$ cat config.mk
export PLATFORM = ihp-sg13g2
export DESIGN_NAME = router_sync_ctrl
export DESIGN_NICKNAME = d
export VERILOG_FILES = /design/src/rtl/router_pkg.sv /design/src/rtl/router_timeout_ctr.sv /design/src/rtl/router_sync_ctrl.sv
export SDC_FILE = /design/constraint.sdc
export NUM_CORES = 1
export LEC_CHECK = 0
export BUFFER_PORTS_ARGS = -buffer_cell sg13g2_buf_2
export CORE_UTILIZATION = 39
export DETAILED_ROUTE_END_ITERATION = 10
export GPL_TIMING_DRIVEN = 1
export PLACE_DENSITY = 0.58
export SLEW_MARGIN = 15
export SYNTH_ARGS = -nofsm -noshare
export SYNTH_HDL_FRONTEND = slang
export SYNTH_SLANG_ARGS = --single-unit
export TNS_END_PERCENT = 10
$ cat constraint.sdc
create_clock -name clk -period 1.4 [get_ports clk]
set_input_delay 0.07 -clock clk [delete_from_list [all_inputs] [get_ports clk]]
set_output_delay 0.07 -clock clk [all_outputs]
set_load 0.01 [all_outputs]
$ cat src/rtl/router_pkg.sv
// rtl/router_pkg.sv - shared constants and FSM state encoding for the 1x3 router
package router_pkg;

    localparam int ADDR_W          = 2;
    localparam int NUM_CH          = 3;
    localparam int TIMEOUT_DEFAULT = 30;

    localparam logic [ADDR_W-1:0] ADDR_NONE = 2'b11;

    typedef enum logic [2:0] {
        ST_DECODE_ADDRESS    = 3'd0,
        ST_LOAD_FIRST_DATA   = 3'd1,
        ST_LOAD_DATA         = 3'd2,
        ST_WAIT_TILL_EMPTY   = 3'd3,
        ST_FIFO_FULL_STATE   = 3'd4,
        ST_LOAD_AFTER_FULL   = 3'd5,
        ST_LOAD_PARITY       = 3'd6,
        ST_CHECK_PARITY_ERR  = 3'd7
    } router_fsm_state_e;

endpackage

$ cat src/rtl/router_timeout_ctr.sv
// rtl/router_timeout_ctr.sv - per-channel read-timeout watchdog with one-cycle soft reset
module router_timeout_ctr #(
    parameter int TIMEOUT = 30,
    parameter int CNT_W   = 5
) (
    input  logic clk,
    input  logic rst,
    input  logic vld,
    input  logic rd,
    output logic soft_rst
);

    localparam logic [CNT_W-1:0] LP_LAST = CNT_W'(TIMEOUT - 1);

    logic [CNT_W-1:0] r_cnt;
    logic             r_soft_rst;

    // A read on the terminal edge outranks the timeout, so no pulse is raised.
    always_ff @(posedge clk) begin
        if (rst || !vld || rd) begin
            r_cnt      <= '0;
            r_soft_rst <= 1'b0;
        end else if (r_cnt == LP_LAST) begin
            r_cnt      <= '0;
            r_soft_rst <= 1'b1;
        end else begin
            r_cnt      <= r_cnt + 1'b1;
            r_soft_rst <= 1'b0;
        end
    end

    assign soft_rst = r_soft_rst;

endmodule

$ cat src/rtl/router_sync_ctrl.sv
// rtl/router_sync_ctrl.sv - address latch, write steering, full mux and watchdogs for the router outputs
module router_sync_ctrl
    import router_pkg::*;
#(
    parameter int TIMEOUT = TIMEOUT_DEFAULT,
    parameter int CNT_W   = 5
) (
    input  logic              clk,
    input  logic              rst,
    input  logic              detect_addr,
    input  logic [ADDR_W-1:0] data_in,
    input  logic              write_enb_reg,
    input  logic              read_enb_0,
    input  logic              read_enb_1,
    input  logic              read_enb_2,
    input  logic              empty_0,
    input  logic              empty_1,
    input  logic              empty_2,
    input  logic              full_0,
    input  logic              full_1,
    input  logic              full_2,
    output logic [NUM_CH-1:0] write_enb,
    output logic              fifo_full,
    output logic              vld_out_0,
    output logic              vld_out_1,
    output logic              vld_out_2,
    output logic              soft_rst_0,
    output logic              soft_rst_1,
    output logic              soft_rst_2
);

    logic [ADDR_W-1:0] r_addr;
    logic [NUM_CH-1:0] w_write_enb;
    logic              w_fifo_full;
    logic [NUM_CH-1:0] w_vld;
    logic [NUM_CH-1:0] w_rd;
    logic [NUM_CH-1:0] w_soft_rst;

    // Soft resets deliberately leave the address alone; only decode reloads it.
    always_ff @(posedge clk) begin
        if (rst) begin
            r_addr <= ADDR_NONE;
        end else if (detect_addr) begin
            r_addr <= data_in;
        end
    end

    always_comb begin
        w_write_enb = '0;
        w_fifo_full = 1'b0;
        case (r_addr)
            2'd0: begin
                w_write_enb[0] = write_enb_reg;
                w_fifo_full    = full_0;
            end
            2'd1: begin
                w_write_enb[1] = write_enb_reg;
                w_fifo_full    = full_1;
            end
            2'd2: begin
                w_write_enb[2] = write_enb_reg;
                w_fifo_full    = full_2;
            end
            default: begin
                w_write_enb = '0;
                w_fifo_full = 1'b0;
            end
        endcase
    end

    assign w_vld = ~{empty_2, empty_1, empty_0};
    assign w_rd  = {read_enb_2, read_enb_1, read_enb_0};

    for (genvar g = 0; g < NUM_CH; g++) begin : g_wdog
        router_timeout_ctr #(
            .TIMEOUT (TIMEOUT),
            .CNT_W   (CNT_W)
        ) u_wdog (
            .clk      (clk),
            .rst      (rst),
            .vld      (w_vld[g]),
            .rd       (w_rd[g]),
            .soft_rst (w_soft_rst[g])
        );
    end

    assign write_enb  = w_write_enb;
    assign fifo_full  = w_fifo_full;
    assign vld_out_0  = w_vld[0];
    assign vld_out_1  = w_vld[1];
    assign vld_out_2  = w_vld[2];
    assign soft_rst_0 = w_soft_rst[0];
    assign soft_rst_1 = w_soft_rst[1];
    assign soft_rst_2 = w_soft_rst[2];

endmodule

Word level (Yosys, flattened, before mapping)
Cells that the tools add are included.
W data, S select, Z words.
- reduce and logical (&&, ||, !) cells: 13
- shift-type cells: 0
- muxes and demuxes: 7
- divide/modulo/power cells: 0
- bitwise logic cells: 1
- multipliers: 0
- add/subtract/negate cells: 3
- eq/ne operators: 5
- $lt $le $gt $ge: 0
- operators with widths (operator ; count):
    $add A5 B1 Y5 const B ; 3
    $eq A5 B5 Y1 const B ; 3
    $logic_or A1 B1 Y1 ; 6
    $mux W1 ; 6
    $reduce_or A2 Y1 ; 3
    $logic_not A1 Y1 ; 3
    $not A3 Y3 ; 1
    $pmux W1 S3 ; 1
    $eq A2 B1 Y1 const B ; 1
    $eq A2 B2 Y1 const B ; 1
    $logic_not A2 Y1 ; 1
- memory bits (writable): 0
- logic and storage cells: 36
- bits in latches: 0
- output and inout port bits: 10
- bits of input ports: 15
- memories kept: 0
- bits in registers: 20
- ROM bits: 0

Longest topological paths before layout
Gate-level depths: netlist (run 1).
- word-level depth: 5
- gate-level depth with buffers: 3
- gate-level depth less buffers: 3

By module
A second synthesis (run 1) with hierarchy kept.
- cells, all modules: 111
- area total of the unflattened synthesis: 1847.1 sq um
- modules (own cells, without submodules) (module ; instances ; cells an instance ; area an instance (sq um)):
    router_timeout_ctr ; 3 ; 31 ; 526.2
    router_sync_ctrl ; 1 ; 18 ; 268.5

Worst setup path before layout (run 1)
OpenSTA, ideal clock, no wires.
- kind: register to register
- start: register g_wdog[0].u_wdog.r_cnt[0]
- end: register g_wdog[0].u_wdog.r_cnt[4]
- period minus slack after synthesis: 645 ps
- stages on the path, launching flop included: 4
- library setup time: 120 ps
- path slack: 755 ps
- arrival: 525 ps
- required time: 1280 ps
- cells stage by stage: dfrbpq_1 > nand3_1 > mux2_1 > nor2b_1
- longest elaborated chain between the ends: 2
- elaborated cells on any way between the ends: 3
- ends and longest elaborated chain (what ; line ; text):
    start: declaration ; router_timeout_ctr.sv:15 ; logic [CNT_W-1:0] r_cnt;
    start signal: assignment ; router_timeout_ctr.sv:27 ; r_cnt <= r_cnt + 1'b1;
    branches (longest 2 deep; another with $add A5 B1 Y5) ; - ;
Parallel ways; which one is timed is not known.
A chain may end at the register's enable or synchronous reset.

Worst setup path in the final report (run 1)
- start: register r_addr[0]
- end: output port fifo_full
- longest elaborated chain between the ends: 2
- elaborated cells on any way between the ends: 4
- ends and longest elaborated chain (what ; line ; text):
    start: declaration ; router_sync_ctrl.sv:32 ; logic [ADDR_W-1:0] r_addr;
    start signal: assignment ; router_sync_ctrl.sv:44 ; r_addr <= data_in;
    $eq A2 B2 Y1 (tied with other cells) ; router_sync_ctrl.sv:51 ; case (r_addr)
    $pmux W1 S3 * ; router_sync_ctrl.sv:51 ;
    end: declaration ; router_sync_ctrl.sv:23 ; output logic fifo_full,
Every way passes the cells marked *; elsewhere a longest branch is shown, timed or not.

==> impl_results.md, run 1 <==
- Grt total ovfl: 0
- Top Ports: 25
- Starting Density: 41.9%
- Max-cap violations: 0
- Post-placement cell area: 2150 sq um
- Psw: 0.000155 W
- Synthesized instance count: 106
- Deepest clock path buffer count: 2
- Slew HR: 94.0%
- Vias per cell: 5.27
- Crit Path Class: flop to primary output
- Initial DRC Count: 77
- Worst setup margin: 587 ps
- TritonCTS buffer count: 5
- Final hold viol count: 0
- Routability Congestion: 0.436
- Die W: 104 um
- CTS tree: done
- Die area: 10700 sq um
- CTS clk-pin slew, worst paths: 70 ps
- Initial antenna violation count: 0
- Final period utilization: 58.1%
- Final min period: 813 ps
- Routed WL: 2970 um
- Largest net degree at the start of global routing: 9
- Critical path's slowest cell: dfrbpq_1
- Syn avg cell area: 17.3 sq um
- Share of post-route cells with drive strength above 1: 22.5%
- Final hold slack: 102 ps
- Yosys reg bits: 20
- Critical Path Fanout Max: 5
- Peak VDD IR: 3.13 mV
- Worst Skew: 7.22 ps
- P per Cell Area: 466 nW/um^2
- Tap Count: 0
- DRT antenna net count: 0
- RSZ-0062 raised after global routing: false
- Clock share of power: 18.8%
- Area of the core: 4380 sq um
- IO buf count: 24
- Total Nets Final: 168
- Comb power frac: 5.1%
- Vias: 796
- Final Max Tran Viols: 0
- Clk sinks: 20
- Final std cell area, no fill: 2190 sq um
- Slowest stage delay, CP: 190 ps
- Layout area overhead: 19.5%
- Seq/Total Area, Yosys: 53.4%
- Placed Cells: 146
- Worst EP arrival: 740 ps
- Avg WL per Cell: 19.7 um
- CTS resizes: 0
- First-pass GRT wire length: 4830 um
- Crit path cell chain: inv_1 > a21oi_1 > o21ai_1 > buf_2
- Startpoint Class: flop
- Setup WS pre-CTS: 702 ps
- Netlist cell types: 22
- TNS Setup: 0 ps
- Synthesized area: 1830 sq um
- Max-fanout violation count: 0
- Internal power: 0.000867 W
- Antenna cells: 0
- YS warnings: 1
- Flop pwr share: 76.1%
- Vias in the first global route: 818
- Root Driver: buf_2
- H-tree depth: 2
- Final-report setup violation count: 0
- Router iterations before antenna repair: 4
- Rows: 17
- # DRC: 0
- Post-DP HPWL: 2340 um
- CP required: 1330 ps
- Clock latency on the worst-skew pair: 200 ps
- Cell Count, Final, Fillers Out: 151
- Worst hold path class: input port to flop
- Die height: 104 um
- GR Util All Layers: 4.24%
- # fillers: 261
- CP endpoint kind: primary output
- Outcome: complete, no violations
- Postcts setup bufs: 0
- Fmax: 1230 MHz
- CTS Hold Bufs: 0
- Pleak: 145 nW
- Switching share of power: 15.2%
- Measured slew at the worst slew-check pin: 150 ps
-- critical path, delay by kind of cell, from the launching register on --
| family | cells | cell delay (ps) |
|---|---|---|
| compound gates | 2 | 170 |
| buf+inv | 2 | 180 |
| flops | 1 | 190 |
-- state kept, by name (all words and copies together), names as in the netlist --
register                count
g_wdog.u_wdog.soft_rst      3
g_wdog.u_wdog.r_cnt        15
r_addr                      2
-- Yosys cell counts --
library cell	count	area share, %
dfrbpq_1	20	53
mux2_1	3	3.0
tiehi	1	0.40
nor3_1	3	1.5
nor2b_1	5	2.5
nand3_1	7	3.5
nand2_1	6	2.4
buf_4	3	2.4
a22oi_1	1	0.59
and3_1	2	1.4
and2_1	1	0.49
a21oi_1	12	5.9
nand4_1	2	1.2
or2_1	1	0.49
nor2_1	7	2.8
or3_1	3	2.1
o21ai_1	7	3.5
nand3b_1	6	4.2
nor4_2	3	3.6
inv_1	10	3.0
and4_1	1	0.79
or2_2	2	1.2
-- worst paths after layout --
path                                           startpoint                   endpoint  slack (ps)  cells past startpoint
worst max-delay path                            r_addr[0]                  fifo_full         590                      4
worst max register to register  g_wdog[0].u_wdog.r_cnt[0]  g_wdog[0].u_wdog.r_cnt[4]         670                      3
worst min-delay path                                  rst                  r_addr[1]         100                      2
worst min register to register  g_wdog[2].u_wdog.r_cnt[0]  g_wdog[2].u_wdog.r_cnt[0]         350                      1
-- routing by layer --
metal | wire, um | global-route usage, % | share of wire, %
Metal2 | 1820 | 12.0 | 61
Metal4 | 49 | 0 | 1.7
Metal3 | 1100 | 5.78 | 37
Metal5 | 0 | 0 | 0
-- cell families (layout without fill, tap and decap cells) --
family | count (synthesis) | after routing | share of synthesized area (%)
AO/OA/AOI/OAI | 20 | 20 | 9.99
buffers and inverters | 13 | 39 | 5.34
flip-flops | 20 | 20 | 53.4
multiplexers | 3 | 3 | 2.97
other | 1 | 20 | 0.396
AND/OR/NAND/NOR | 49 | 49 | 27.9
-- area by class of cell --
class	count	area, sq um	share of cell area, %
clock buffer	5	45.4	2.07
inverter	10	54.4	2.48
multi-input combinational	72	749	34.2
tie	20	145	6.62
sequential	20	980	44.7
timing repair buffer	24	218	9.93
-- cell usage in the layout, fill, tap and decap left out, types with 2 or more instances in the layout --
master and instances:
nand3_1 7, nor2b_1 5, a21oi_1 12, or3_1 3, nor3_1 3, dfrbpq_1 20, and3_1 2, nand4_1 2
nor2_1 7, nand2_1 6, nand3b_1 6, or2_2 2, nor4_2 3, mux2_1 3, inv_1 10, tiehi 20
o21ai_1 7, buf_2 29
-- per-stage QoR --
step | utilization (%) | total power (W)
floorplan | - | 0.000819
global placement | 49.0 | 0.000841
detailed placement | 49.0 | 0.000842
CTS | 50.0 | 0.00103
global route | 50.0 | 0.00106
finish | 50.0 | 0.00102
-- power by group through the flow --
stage | combinational (W) | sequential [W] | clock (W)
final | 0.0000516 | 0.000778 | 0.000192
after global routing | 0.0000587 | 0.000776 | 0.000223
after CTS | 0.0000517 | 0.000777 | 0.000200
after detailed placement | 0.0000515 | 0.000791 | 0
after global placement | 0.0000507 | 0.000790 | 0
after floorplan | 0.0000296 | 0.000789 | 0
(Power assumes the default switching activity.)
==> run 2: changes to the inputs <==
Clock period 1.4 ns to 0.8 ns, I/O delays scaled along.
==> run 2 against run 1 <==
  * Routed wire length up 0.44%
  * Global-route usage about the same
  * Power up 75%
  * First-iteration DRC count down 38%
  * Flip-flop and latch count unchanged
  * Via count up 2.1%
  * Core utilization up 0.29 points
  * Non-clock buffer count up 1
  * Final cell count up 0.66%
  * Clock power up 75%
  * Sequential power up 75%
  * Final area up 0.58%
  * Critical path type unchanged
  * Largest power group unchanged
==> impl_results.md, run 2 (synthesis gave the netlist of run 1 again) <==
- RSZ-0062 raised after global routing: false
- Fmax: 1360 MHz
- Total Nets Final: 169 (+0.60%)
- TNS Setup: 0 ps (unchanged)
- Starting Density: 41.9% (unchanged)
- Max-cap violations: 0 (unchanged)
- Routed WL: 2980 um (+0.44%)
- Share of post-route cells with drive strength above 1: 24.3% (+1.8 points)
- Die W: 104 um (unchanged)
- Metal4 WL: 44 um (-10%)
- Tap Count: 0 (unchanged)
- Router iterations before antenna repair: 4 (unchanged)
- Top Ports: 25 (unchanged)
- Flop pwr share: 76.1% (about the same)
- Most common cell after layout, fill and taps aside: buf_2
- CP required: 760 ps (-570 ps)
- Largest net degree at the start of global routing: 9 (unchanged)
- Psw: 0.000271 W (+75%)
- Crit Path Class: flop to primary output
- CTS clk-pin slew, worst paths: 70 ps (about the same)
- Final core occ: 50.3% (+0.29 points)
- Metal3 wire len: 1180 um (+7.7%)
- Final period utilization: 91.7%
- Die area: 10700 sq um (unchanged)
- Initial DRC Count: 48 (-38%)
- Largest register FFs: 15 (unchanged)
- Reg-to-reg endpoint: g_wdog[0].u_wdog.r_cnt[4]
- Highest Signal Layer: Metal4
- # fillers: 262 (+0.38%)
- Slew HR: 94.2% (+0.21 points)
- Worst Skew: 8.23 ps (+1.00 ps)
- Post-DP HPWL: 2330 um (-0.56%)
- Max-fanout violation count: 0 (unchanged)
- Area of the core: 4380 sq um (unchanged)
- Initial antenna violation count: 0 (unchanged)
- Worst hold path class: input port to flop
- Clock latency on the worst-skew pair: 200 ps (about the same)
- Startpoint Class: flop
- Root Driver: buf_2
- Worst r2r src: g_wdog[0].u_wdog.r_cnt[0]
- Die height: 104 um (unchanged)
- Rows: 17 (unchanged)
- Post-placement cell area: 2150 sq um (unchanged)
- Hold Path End: r_addr[1]
- R2R Setup Slk: 70 ps (-600 ps)
- Internal power: 0.00152 W (+75%)
- First-pass GRT wire length: 4820 um (-0.31%)
- Deepest clock path buffer count: 2 (unchanged)
- Pleak: 142 nW (-2.0%)
- Measured slew at the worst slew-check pin: 145 ps (-5.25 ps)
- Setup WS pre-CTS: 102 ps (-600 ps)
- Final min period: 734 ps
- Critical Path Fanout Max: 3 (-2)
- CP endpoint kind: primary output
- Final std cell area, no fill: 2200 sq um (+0.58%)
- Avg WL per Cell: 19.6 um (-0.22%)
- Final-report setup violation count: 0 (unchanged)
- Clock share of power: 18.7% (about the same)
- # DRC: 0 (unchanged)
- Vias in the first global route: 806 (-1.5%)
- Final Max Tran Viols: 0 (unchanged)
- Clk sinks: 20 (unchanged)
- Largest register by flop count: g_wdog.u_wdog.r_cnt
- Hold_sp: rst
- Worst setup margin: 66.3 ps (-521 ps)
- Worst EP arrival: 690 ps (-50 ps)
- Layout area overhead: 20.2%
- CTS tree: done
- Final hold viol count: 0 (unchanged)
- Grt total ovfl: 0 (unchanged)
- Worst hold stages: 2 (unchanged)
- Routed Metal2 length: 1750 um (-3.7%)
- H-tree depth: 2 (unchanged)
- Outcome: complete, no violations
- Vias: 813 (+2.1%)
- Reg area: 983 sq um (+0.37%)
- Area of the multi-input gates: 749 sq um (unchanged)
- IO buf count: 24 (unchanged)
- R2R depth: 3 (unchanged)
- P per Cell Area: 812 nW/um^2 (+74%)
- Routability Congestion: 0.436 (unchanged)
- Commonest cells after routing, fill and taps aside: buf_2 (29), tiehi (20), dfrbpq_1 (18)
- TritonCTS buffer count: 5 (unchanged)
- Comb power frac: 5.1% (about the same)
- DRT antenna net count: 0 (unchanged)
- Vias per cell: 5.35 (+1.5%)
- Switching share of power: 15.1% (-0.047 points)
- Final hold slack: 72.7 ps (-29.8 ps)
- Peak VDD IR: 5.81 mV (+86%)
- GR Util All Layers: 4.22% (-0.019 points)
- Antenna cells: 0 (unchanged)
==> run 2: cell count changes in the layout (fill, tap and decap cells not counted) <==
| cell | before | now |
|---|---|---|
| dfrbpq_2 | 0 | 2 |
| buf_1 | 0 | 1 |
| inv_1 | 10 | 9 |
| dfrbpq_1 | 20 | 18 |
| inv_2 | 0 | 1 |
==> run 2: worst max-delay path, cell delays in order (launching register included) <==
cell and delay, ps:
dfrbpq_2 200, and2_1 80, a21oi_1 30, o21ai_1 90, buf_2 100
==> run 2: area by class of cell <==
cell class	instances	share of cell area, %
Clock buffer	5	2.06
Sequential cell	20	44.6
Tie cell	20	6.58
Inverter	10	2.55
Multi-Input combinational cell	72	34.0
Timing Repair Buffer	25	10.2
==> run 2: repair_timing <==
item                       4_1_cts  5_1_grt
setup buffers                    0        1
setup endpoints to repair        0        1
hold buffers                     0        0
resized for setup                0        3
==> run 2: worst max path at each step <==
| stage | start | end | slack [ps] | cells after the start |
|---|---|---|---|---|
| 3_5_place_dp | g_wdog[0].u_wdog.r_cnt[0] | g_wdog[0].u_wdog.r_cnt[4] | 100 | 3 |
| 5_1_grt | r_addr[0] | fifo_full | 1 | 4 |
| 6_report | r_addr[0] | fifo_full | 70 | 4 |
| 4_1_cts | r_addr[0] | fifo_full | 5 | 4 |
| 3_3_place_gp | g_wdog[0].u_wdog.r_cnt[0] | g_wdog[0].u_wdog.r_cnt[4] | 110 | 3 |
| 2_1_floorplan | g_wdog[0].u_wdog.r_cnt[0] | g_wdog[0].u_wdog.r_cnt[4] | 150 | 3 |
==> run 2: metal layers <==
| metal | up-vias | GRT usage (%) |
|---|---|---|
| Metal4 | 0 | 0 |
| Metal2 | 345 | 11.5 |
| Metal3 | 14 | 6.12 |
| Metal1 | 454 | - |
| Metal5 | - | 0 |
==> run 2: power by group through the flow <==
stage / clock (W) / combinational (W) / sequential [W]
after floorplan: 0 / 0.0000517 / 0.00138
after global placement: 0 / 0.0000887 / 0.00138
after detailed placement: 0 / 0.0000903 / 0.00138
after CTS: 0.000354 / 0.0000908 / 0.00136
after global routing: 0.000395 / 0.000105 / 0.00136
final: 0.000336 / 0.0000918 / 0.00136
==> run 2: stage by stage <==
step / instances / power, W
detailed placement: 146 / 0.00147
global placement: 146 / 0.00147
floorplan: 125 / 0.00143
global route: 152 / 0.00186
CTS: 151 / 0.00180
finish: 152 / 0.00179
